$ cat config.mk
export PLATFORM = asap7
export DESIGN_NAME = seq_mult
export DESIGN_NICKNAME = d
export VERILOG_FILES = /design/src/rtl/seq_mult.sv
export SDC_FILE = /design/constraint.sdc
export NUM_CORES = 1
export LEC_CHECK = 0
export BUFFER_PORTS_ARGS = -buffer_cell BUFx3_ASAP7_75t_R
export CORE_MARGIN = 0.5
export CORE_UTILIZATION = 34
export CORNER = TC
export DETAILED_ROUTE_END_ITERATION = 8
export GPL_ROUTABILITY_DRIVEN = 0
export PLACE_DENSITY_LB_ADDON = 0.15
export REMOVE_ABC_BUFFERS = 1
export SETUP_SLACK_MARGIN = 20.0
export SLEW_MARGIN = 40
export SYNTH_ARGS = -nofsm -noshare
export SYNTH_HDL_FRONTEND = slang
export SYNTH_SLANG_ARGS = --single-unit
$ cat constraint.sdc
# times in ps, capacitances in fF
create_clock -name Clk -period 1260 [get_ports Clk]
set_input_delay 63 -clock Clk [delete_from_list [all_inputs] [get_ports Clk]]
set_output_delay 63 -clock Clk [all_outputs]
set_load 2 [all_outputs]
$ cat src/rtl/seq_mult.sv
// Sequential shift-add multiplier, WIDTH-bit operands, signed/unsigned per operation, valid/ready handshakes.
// Optional accumulate mode (product = running sum of results) enabled by defining SEQ_MULT_ACC_EN.
module seq_mult #(
  parameter int WIDTH = 8,
  parameter int CNT_W = $clog2(WIDTH + 1)
) (
  input  logic               Clk,
  input  logic               Reset_n,
  input  logic               in_valid,
  output logic               in_ready,
  input  logic               in_signed,
`ifdef SEQ_MULT_ACC_EN
  input  logic               in_acc,
`endif
  input  logic [WIDTH-1:0]   in_a,
  input  logic [WIDTH-1:0]   in_b,
  output logic               out_valid,
  input  logic               out_ready,
  output logic [2*WIDTH-1:0] product,
  output logic               X,
  output logic [WIDTH-1:0]   Aval,
  output logic [WIDTH-1:0]   Bval
);

  // DONE_ACC is only reachable when the accumulator is built in.
  typedef enum logic [1:0] {IDLE, CALC, DONE_ACC, DONE} state_t;

  state_t             state_r, state_n;
  logic               x_r, mode_r;
  logic [WIDTH-1:0]   a_r, b_r, s_r;
  logic [CNT_W-1:0]   count_r;
  logic               accept_s, last_s;
  logic [WIDTH:0]     ext_a_s, ext_s_s, sum_s;

  assign accept_s  = in_valid && (state_r == IDLE);
  assign last_s    = (count_r == CNT_W'(WIDTH - 1));
  assign in_ready  = (state_r == IDLE);
  assign out_valid = (state_r == DONE);
  assign X         = x_r;
  assign Aval      = a_r;
  assign Bval      = b_r;

  // State register.
  always_ff @(posedge Clk or negedge Reset_n) begin
    if (!Reset_n) state_r <= IDLE;
    else          state_r <= state_n;
  end

  // Next-state logic.
  always_comb begin
    state_n = state_r;
    case (state_r)
      IDLE: begin
        if (in_valid) state_n = CALC;
        else          state_n = IDLE;
      end
      CALC: begin
        if (last_s) begin
`ifdef SEQ_MULT_ACC_EN
          state_n = DONE_ACC;
`else
          state_n = DONE;
`endif
        end else begin
          state_n = CALC;
        end
      end
      DONE_ACC: state_n = DONE;
      DONE: begin
        if (out_ready) state_n = IDLE;
        else           state_n = DONE;
      end
      default: state_n = IDLE;
    endcase
  end

  // One add/subtract step; the final multiplier bit carries negative weight in signed mode.
  always_comb begin
    ext_a_s = mode_r ? {a_r[WIDTH-1], a_r} : {1'b0, a_r};
    ext_s_s = mode_r ? {s_r[WIDTH-1], s_r} : {1'b0, s_r};
    if (!b_r[0])               sum_s = {x_r, a_r};
    else if (mode_r && last_s) sum_s = ext_a_s - ext_s_s;
    else                       sum_s = ext_a_s + ext_s_s;
  end

  // Working registers: load on accept, shift {sum,B} right once per CALC cycle.
  always_ff @(posedge Clk or negedge Reset_n) begin
    if (!Reset_n) begin
      x_r     <= 1'b0;
      mode_r  <= 1'b0;
      a_r     <= {WIDTH{1'b0}};
      b_r     <= {WIDTH{1'b0}};
      s_r     <= {WIDTH{1'b0}};
      count_r <= {CNT_W{1'b0}};
    end else if (accept_s) begin
      x_r     <= 1'b0;
      mode_r  <= in_signed;
      a_r     <= {WIDTH{1'b0}};
      b_r     <= in_b;
      s_r     <= in_a;
      count_r <= {CNT_W{1'b0}};
    end else if (state_r == CALC) begin
      x_r     <= mode_r ? sum_s[WIDTH] : 1'b0;
      a_r     <= sum_s[WIDTH:1];
      b_r     <= {sum_s[0], b_r[WIDTH-1:1]};
      count_r <= count_r + CNT_W'(1);
    end
  end

`ifdef SEQ_MULT_ACC_EN
  logic [2*WIDTH-1:0] acc_r;
  logic               acc_mode_r;

  // Accumulator updates once, on the way from DONE_ACC into DONE.
  always_ff @(posedge Clk or negedge Reset_n) begin
    if (!Reset_n) begin
      acc_r      <= {(2*WIDTH){1'b0}};
      acc_mode_r <= 1'b0;
    end else if (accept_s) begin
      acc_mode_r <= in_acc;
    end else if (state_r == DONE_ACC) begin
      acc_r <= acc_mode_r ? (acc_r + {a_r, b_r}) : {a_r, b_r};
    end
  end

  assign product = acc_r;
`else
  assign product = {a_r, b_r};
`endif

endmodule
==> results of run 1 <==
## Yosys cell counts (2+ instances only)
cell	instances	area, um^2
OA21x2	8	0.816
AOI21x1	3	0.350
AO31x2	5	1.17
OR5x1	3	0.350
BUFx2	33	2.41
FAx1	2	0.408
AND2x2	15	1.31
OR2x2	4	0.350
XOR2x2	4	0.642
AO211x2	2	0.467
NAND3x1	2	0.321
NAND2x1	17	1.49
AO32x1	4	0.467
OAI22x1	6	0.875
BUFx3	5	0.437
AND3x1	12	1.05
OR4x1	6	0.612
DFFASRHQNx1	32	12.1
XNOR2x1	2	0.350
INVx1	27	1.18
OAI21x1	8	0.933
OA221x2	2	0.467
AO21x1	19	1.66
NOR2x1	16	1.40
XNOR2x2	10	1.60
AOI211x1	2	0.350
OA31x2	3	0.656
OR3x1	9	0.787
OA211x2	7	0.816
AND4x1	3	0.306
AO221x1	10	1.46
## critical path, delay by kind of cell, from the launching register on
kind / cells / cell delay [ps]
and+or+nand+nor: 6 / 219
AOI/OAI and AO/OA: 4 / 133
DFF: 1 / 88
adders and majority gates: 2 / 81
xor gates and xnor gates: 2 / 54
## routing by layer
| metal | up-vias | GRT usage (%) |
|---|---|---|
| M1 | 1099 | - |
| M2 | 1604 | 18.2 |
| M3 | 143 | 15.5 |
| M4 | 33 | 1.79 |
| M5 | 0 | 1.33 |
| M6 | 0 | 0 |
| M7 | - | 0 |
## kinds of logic after synthesis
kind of cell	Yosys count	share of synthesized area [%]
DFF	32	30.7
xor gates and xnor gates	16	6.57
AOI/OAI and AO/OA	85	28.8
buffers and inverters	67	10.7
other	1	0.111
and+or+nand+nor	92	22.0
adders and majority gates	2	1.03
## metrics by stage
step | cells | power (uW) | worst slack, ps | utilization, % | hold slack (ps)
6_report | 430 | 332 | 660 | 40.9 | 15.6
5_1_grt | 430 | 347 | 636 | 40.9 | 14.4
4_1_cts | 430 | 334 | 661 | 40.9 | 16.6
3_5_place_dp | 422 | 311 | 666 | 40.2 | 57.0
3_3_place_gp | 420 | 308 | 676 | 39.9 | 58.9
2_1_floorplan | 287 | 262 | 695 | - | 41.8
## report_power, final
part	internal, uW	leakage, uW	switching, uW
combinational	118	0.0246	111
sequential	51.3	0.00547	29.1
clock	11.0	0.00101	11.2
total	181	0.0311	151
## path summary, 6_finish.rpt
path | from | end | cells after the start
worst min register to register | X$_DFFE_PN0P_ | X$_DFFE_PN0P_ | 1
max in group asynchronous | Reset_n | mode_r$_DFFE_PN0P_ | 1
worst max register to register | count_r[0]$_DFFE_PN0P_ | Aval[6]$_DFFE_PN0P_ | 14
worst min-delay path | Reset_n | s_r[4]$_DFFE_PN0P_ | 1
min in group Clk | out_ready | state_r[0]$_DFF_PN0_ | 2
worst max-delay path | count_r[0]$_DFFE_PN0P_ | Aval[6]$_DFFE_PN0P_ | 14
## cell type report
class                   instances  share of cell area [%]
multi-input cells             195                    50.1
flip-flops and latches         32                    26.3
repair buffers                 57                    11.0
well taps                      78                    4.94
tie cells                      32                    3.04
inverters                      28                    2.69
clock buffers                   7                    1.65
clock inverters                 1                   0.190
## flip-flops by register name (all words and copies together) (netlist names)
register and count:
Aval 8, Bval 8, s_r 8, state_r 2, mode_r 1, X 1
count_r 4
==> flow_summary.json, run 1 <==
{
  "hold_buffers": 0,
  "first_iter_violations": 97,
  "syn_area_per_cell_um2": 0.134,
  "yosysWarnings": 1,
  "leakagePower_uw": 0.0311,
  "cts_setup_buffers": 0,
  "crit_arrival_ps": 633,
  "cts_max_level": 2,
  "grt_remaining_overflow": 0,
  "fin_worst_skew_ps": 3.97,
  "ios": 56,
  "crit_path_end_kind": "register",
  "die-area_um2": 139,
  "totalWireLength_um": 845,
  "die_w_um": 11.8,
  "ant_nets": 0,
  "synthFlopType": "DFFASRHQNx1",
  "insertedDiodeCount": 0,
  "numCtsBuffers": 5,
  "ir_drop_mv": 1.72,
  "final_cell_mix": "55 x BUFx3, 32 x DFFASRHQNx1, 32 x TIEHIx1",
  "min_period_ps": 600,
  "vias": 2879,
  "final_common_cell": "BUFx3",
  "wl_m4_um": 52,
  "layout.nets": 374,
  "tightest_slew_ps": 164,
  "cts-root-buf": "BUFx4",
  "clock_sinks": 32,
  "rows": 39,
  "portBuffers": 55,
  "syn_area_um2": 39.5,
  "max_stage_delay_ps": 88,
  "die_h_um": 11.8,
  "area_delta_synth_final_pct": 16.6,
  "crit_chain": "NOR3x2 -> AND3x1 -> OR2x2 -> XNOR2x2 -> FAx1 -> FAx1 -> NAND2x1 -> OR4x1 -> OA211x2 -> OA221x2 -> OR5x1 -> OA211x2 -> XNOR2x1 -> OAI22x1",
  "tns_ps": 0,
  "finalSetupViolCount": 0,
  "hold_class": "input pin to asynchronous set/reset pin",
  "grt_first_pass_wirelength_um": 1320,
  "cp_max_fo": 9,
  "tritoncts": "built",
  "max_freq_mhz": 1670,
  "relSlewSlack_pct": 48.8,
  "reg2reg_slack_ps": 660,
  "fin_crit_sh_pct": 47.6,
  "drv_cap": 0,
  "yosysSeqAreaShare_pct": 30.7,
  "place.detailed.hpwl_um": 635,
  "rsz0062_at_grt": "no",
  "dr.pass1.iters": 3,
  "cts_resized": 0,
  "track_usage_pct": 7.58,
  "worstSkewPairLatency_ps": 56,
  "via_per_inst": 6.70,
  "wl_m2_um": 359,
  "core_um2": 113,
  "drv_slew": 0,
  "ys_types": 45,
  "cts.clk_slew.worst_paths_ps": 23,
  "top_layer": "M5",
  "first_global_vias": 2628,
  "required_ps": 1293,
  "grt_start_max_net_pins": 33,
  "fill_cells": 603,
  "critical_path_class": "register to register",
  "wl_per_cell_um": 1.97,
  "route.m3.wl_um": 411,
  "route.detailed.drc": 0,
  "layout-drive-gt1-share_pct": 37.8,
  "start_kind": "register",
  "multiInputGateArea_um2": 23.1,
  "final_cell_area_um2": 46.1,
  "powerDensity_nw_per_um2": 7210,
  "finalHoldViolCount": 0,
  "synth_seq_cells": 32,
  "place_area_um2": 45.2,
  "syn_inst": 295,
  "clock_path_buffers": 2,
  "status": "complete, no violations",
  "cpMaxStageDelayCell": "DFFASRHQNx1",
  "async_flop_share_pct": 100,
  "seqCellArea_um2": 12.1,
  "start_util_pct": 35.1
}
(Power assumes the default switching activity.)
==> inputs of run 2 (changes only) <==
==> constraint.sdc (replaced) <==
# times in ps, capacitances in fF
create_clock -name Clk -period 580 [get_ports Clk]
set_input_delay 29 -clock Clk [delete_from_list [all_inputs] [get_ports Clk]]
set_output_delay 29 -clock Clk [all_outputs]
set_load 2 [all_outputs]
==> flow_summary.json, run 2 (synthesized netlist as in run 1, its figures left out) <==
{
  "layout.nets": 396,
  "endpoint": "Aval[6]$_DFFE_PN0P_",
  "clock_path_buffers": 2,
  "final.hold.worst_slack_ps": -1.74,
  "die_w_um": 11.8,
  "relSlewSlack_pct": 50.7,
  "place_area_um2": 45.7,
  "insertedDiodeCount": 0,
  "cts_max_level": 2,
  "path_delay_family": "simple AND/OR/NAND/NOR gates",
  "timing.rr.end": "Aval[6]$_DFFE_PN0P_",
  "start_kind": "register",
  "first_iter_violations": 100,
  "place.detailed.hpwl_um": 627,
  "dr.pass1.iters": 4,
  "r2r_cells": 14,
  "area_delta_synth_final_pct": 20.9,
  "drv_slew": 0,
  "cts-root-buf": "BUFx4",
  "max_stage_delay_ps": 75,
  "grt_first_pass_wirelength_um": 1340,
  "core_um2": 113,
  "post-place-ws_ps": 35.9,
  "layout-drive-gt1-share_pct": 41.4,
  "critical_path_class": "register to register",
  "violations": "negative hold slack",
  "numCtsBuffers": 5,
  "powerDensity_nw_per_um2": 15300,
  "drv_cap": 0,
  "ir_drop_mv": 4.89,
  "status": "finished, violations left",
  "vias": 2987,
  "crit_chain": "NOR3x2 -> AND3x1 -> OR2x2 -> XNOR2x2 -> FAx1 -> FAx1 -> NAND2x1 -> OR4x1 -> OA211x2 -> OA221x2 -> OR5x1 -> OA211x2 -> XNOR2x1 -> OAI22x1",
  "clock_sinks": 32,
  "finalSetupViolCount": 0,
  "totalWireLength_um": 843,
  "die_h_um": 11.8,
  "fin_crit_sh_pct": 94.4,
  "cts.clk_slew.worst_paths_ps": 22,
  "wl_per_cell_um": 1.87,
  "min_period_ps": 548,
  "required_ps": 615,
  "crit_path_end_kind": "register",
  "path_depth": 14,
  "hold_class": "input pin to asynchronous set/reset pin",
  "fill_cells": 581,
  "postLayoutSetupSlackWorst_ps": 32.4,
  "worstSkewPairLatency_ps": 56,
  "cp_max_fo": 3,
  "grt_start_max_net_pins": 33,
  "final_common_cell": "BUFx3",
  "portBuffers": 55,
  "die-area_um2": 139,
  "worst-path-buf-inv": 0,
  "rows": 39,
  "cp-startpoint": "count_r[1]$_DFFE_PN0P_",
  "leakagePower_uw": 0.0330,
  "grt_remaining_overflow": 0,
  "fin_worst_skew_ps": 3.55,
  "tritoncts": "built",
  "route.detailed.drc": 0,
  "wl_m2_um": 348,
  "ant_nets": 0,
  "rsz0062_at_grt": "no",
  "reg2reg_slack_ps": 32,
  "route.m3.wl_um": 414,
  "track_usage_pct": 7.62,
  "via_per_inst": 6.61,
  "ios": 56,
  "cpMaxStageDelayCell": "DFFASRHQNx1",
  "final_cell_area_um2": 47.7,
  "max_freq_mhz": 1830,
  "wl_m4_um": 53,
  "first_global_vias": 2774,
  "crit_arrival_ps": 582,
  "start_util_pct": 35.1,
  "timing.rr.start": "count_r[1]$_DFFE_PN0P_",
  "tns_ps": 0,
  "finalHoldViolCount": 7,
  "tightest_slew_ps": 158,
  "final_cell_mix": "61 x BUFx3, 32 x DFFASRHQNx1, 32 x TIEHIx1"
}
[run 2: changes by cell type in the layout (fill, tap and decap cells not counted), sizes merged]
| cell | before | now |
|---|---|---|
| BUF | 64 | 86 |
[run 2: what timing repair did]
item | CTS | global route
resized for setup | 0 | 0
endpoints found under the hold margin | 45 | 0
hold buffers | 16 | 0
setup buffers | 0 | 1
endpoints found under the setup margin | 0 | 1
[run 2: final cells by class]
class	count	area, um^2	area share [%]
sequential	32	12.1	25.4
timing repair buffer	79	6.77	14.2
multi-input combinational	195	23.1	48.4
tie	32	1.40	2.93
clock buffer	7	0.758	1.59
clock inverter	1	0.0875	0.183
inverter	28	1.24	2.60
tap	78	2.27	4.76
[run 2: how the worst min path moves through the flow]
stage	end	cells after the start
floorplan	Aval[0]$_DFFE_PN0P_	0
global placement	state_r[0]$_DFF_PN0_	2
detailed placement	state_r[0]$_DFF_PN0_	2
CTS	s_r[4]$_DFFE_PN0P_	2
global route	Aval[4]$_DFFE_PN0P_	2
finish	Aval[4]$_DFFE_PN0P_	2
[run 2: power by group]
part           switching (uW)  internal [uW]
combinational             250            265
sequential               56.7            111
clock                    24.7           23.8
[run 2: metrics by stage]
stage               utilization (%)  instances  total power, uW
finish                         42.4        452              731
global route                   42.4        452              762
CTS                            42.3        451              733
detailed placement             40.5        427              681
global placement               40.3        425              675
floorplan                         -        287              570
[run 2: worst register-to-register path: cells and delay by family (launching register included)]
family / cells / stage delay [ps]
simple gates: 6 / 177
compound gates: 4 / 133
fa+ha+maj: 2 / 89
flops: 1 / 75
xor+xnor: 2 / 53
[run 2: layer usage]
metal  up-vias  track usage (%)  part of all wire [%]
M6           0                0                     0
M3         138             16.0                    49
M5           0             1.75                   3.1
M1        1145                -                     -
M4          34             1.58                   6.3
M7           -                0                     0
M2        1670             17.7                    41
==> inputs of run 3 (changes only) <==
--- a/config.mk
+++ b/config.mk
@@ -5,13 +5,14 @@
 export SDC_FILE = /design/constraint.sdc
 export NUM_CORES = 1
 export LEC_CHECK = 0
-export BUFFER_PORTS_ARGS = -buffer_cell BUFx3_ASAP7_75t_R
-export CORE_MARGIN = 0.5
+export CORE_MARGIN = 1
 export CORE_UTILIZATION = 34
 export CORNER = TC
 export DETAILED_ROUTE_END_ITERATION = 8
+export DONT_BUFFER_PORTS = 1
 export GPL_ROUTABILITY_DRIVEN = 0
 export PLACE_DENSITY_LB_ADDON = 0.15
+export RECOVER_POWER = 50
 export REMOVE_ABC_BUFFERS = 1
 export SETUP_SLACK_MARGIN = 20.0
 export SLEW_MARGIN = 40
==> flow_summary.json, run 3 (synthesized netlist as in run 1, its figures left out) <==
{
  "finalHoldViolCount": 0,
  "fill_cells": 595,
  "grt_start_max_net_pins": 33,
  "ios": 56,
  "wl_per_cell_um": 2.14,
  "drv_slew": 0,
  "finalSetupViolCount": 0,
  "fin_worst_skew_ps": 3.16,
  "crit_arrival_ps": 574,
  "cts_max_level": 2,
  "first_global_vias": 2689,
  "place.detailed.hpwl_um": 645,
  "grt_first_pass_wirelength_um": 1390,
  "cts_resized": 0,
  "cts-root-buf": "BUFx4",
  "first_iter_violations": 106,
  "portBuffers": 0,
  "totalWireLength_um": 890,
  "rsz0062_at_grt": "no",
  "leakagePower_uw": 0.0284,
  "via_per_inst": 6.91,
  "tns_ps": 0,
  "start_kind": "register",
  "powerDensity_nw_per_um2": 16000,
  "route.m3.wl_um": 462,
  "track_usage_pct": 6.67,
  "worstSkewPairLatency_ps": 56,
  "post-place-ws_ps": 34.1,
  "ant_nets": 0,
  "route.detailed.drc": 0,
  "critical_path_class": "register to register",
  "rows": 39,
  "layout.nets": 360,
  "postLayoutSetupSlackWorst_ps": 41.5,
  "status": "complete, no violations",
  "numCtsBuffers": 5,
  "insertedDiodeCount": 0,
  "drv_cap": 0,
  "max_freq_mhz": 1860,
  "min_period_ps": 539,
  "ir_drop_mv": 4.51,
  "crit_path_end_kind": "register",
  "tritoncts": "built",
  "area_delta_synth_final_pct": 12.4,
  "fin_crit_sh_pct": 92.8,
  "cp_max_fo": 4,
  "die_w_um": 12.8,
  "required_ps": 615,
  "die-area_um2": 163,
  "clock_sinks": 32,
  "core_um2": 113,
  "vias": 2874,
  "die_h_um": 12.8,
  "final_common_cell": "BUFx2",
  "grt_remaining_overflow": 0,
  "start_util_pct": 34.9,
  "hold_class": "input pin to register",
  "layout-drive-gt1-share_pct": 35.2,
  "wl_m2_um": 346,
  "wl_m4_um": 62,
  "dr.pass1.iters": 4,
  "relSlewSlack_pct": 45.2,
  "tightest_slew_ps": 175,
  "final_cell_mix": "35 x BUFx2, 32 x DFFASRHQNx1, 32 x TIEHIx1",
  "cts.clk_slew.worst_paths_ps": 22,
  "clock_path_buffers": 2
}
## run 3: changes by cell type in the layout (fill, tap and decap cells not counted), sizes merged
cell  change
BUF      -36
## run 3: repair_timing
action                                  CTS  global route
endpoints found under the setup margin    0             1
endpoints found under the hold margin    51             0
setup buffers                             0             2
hold buffers                             34             0
## run 3: worst max-delay path, stage by stage, from the launching register on
cell and delay (ps):
DFFASRHQNx1 83, NOR3x2 20, AND3x1 24, OR2x2 24
XNOR2x2 30, FAx1 29, FAx1 49, NAND2x1 19
OR4x1 39, OA211x2 42, OA221x2 34, OR5x1 46
OA211x2 41, XNOR2x1 22, OAI22x1 16
## run 3: final timing paths
path	slack, ps	from	cells past startpoint	endpoint
worst max register to register	41	count_r[1]$_DFFE_PN0P_	14	Aval[6]$_DFFE_PN0P_
min in group asynchronous	11	Reset_n	2	Bval[1]$_DFFE_PN0P_
worst max-delay path	41	count_r[1]$_DFFE_PN0P_	14	Aval[6]$_DFFE_PN0P_
max in group asynchronous	536	Reset_n	2	s_r[1]$_DFFE_PN0P_
worst min register to register	57	X$_DFFE_PN0P_	1	X$_DFFE_PN0P_
worst min-delay path	3	out_ready	3	state_r[0]$_DFF_PN0_
## run 3: routing by layer
metal	up-vias	track usage (%)	part of all wire (%)
M1	1072	-	-
M2	1619	15.1	39
M3	133	14.1	52
M4	50	2.06	7.0
M5	0	1.15	2.1
M6	0	0	0
M7	-	0	0
## run 3: stage by stage
stage	std cells	cell area [um^2]	hold WS, ps	total power (uW)	utilization, %
global route	416	44.4	3.84	741	39.2
CTS	414	44.2	2.49	707	39.1
floorplan	287	37.9	7.84	570	-
global placement	370	40.6	8.61	627	35.9
detailed placement	372	40.9	8.48	634	36.1
finish	416	44.4	2.74	710	39.2
## run 3: cell type report
| type | instances | area, um^2 | area share (%) |
|---|---|---|---|
| repair buffers | 43 | 3.38 | 7.62 |
| flip-flops and latches | 32 | 12.1 | 27.3 |
| inverters | 28 | 1.24 | 2.79 |
| clock buffers | 7 | 0.787 | 1.77 |
| multi-input cells | 195 | 23.1 | 52.0 |
| well taps | 78 | 2.27 | 5.12 |
| clock inverters | 1 | 0.0729 | 0.164 |
| tie cells | 32 | 1.40 | 3.15 |
## run 3: where the power goes
group | switching, uW | total, uW | internal, uW
Clock | 23.8 | 48.9 | 25.1
Combinational | 248 | 492 | 244
Sequential | 57.9 | 169 | 111
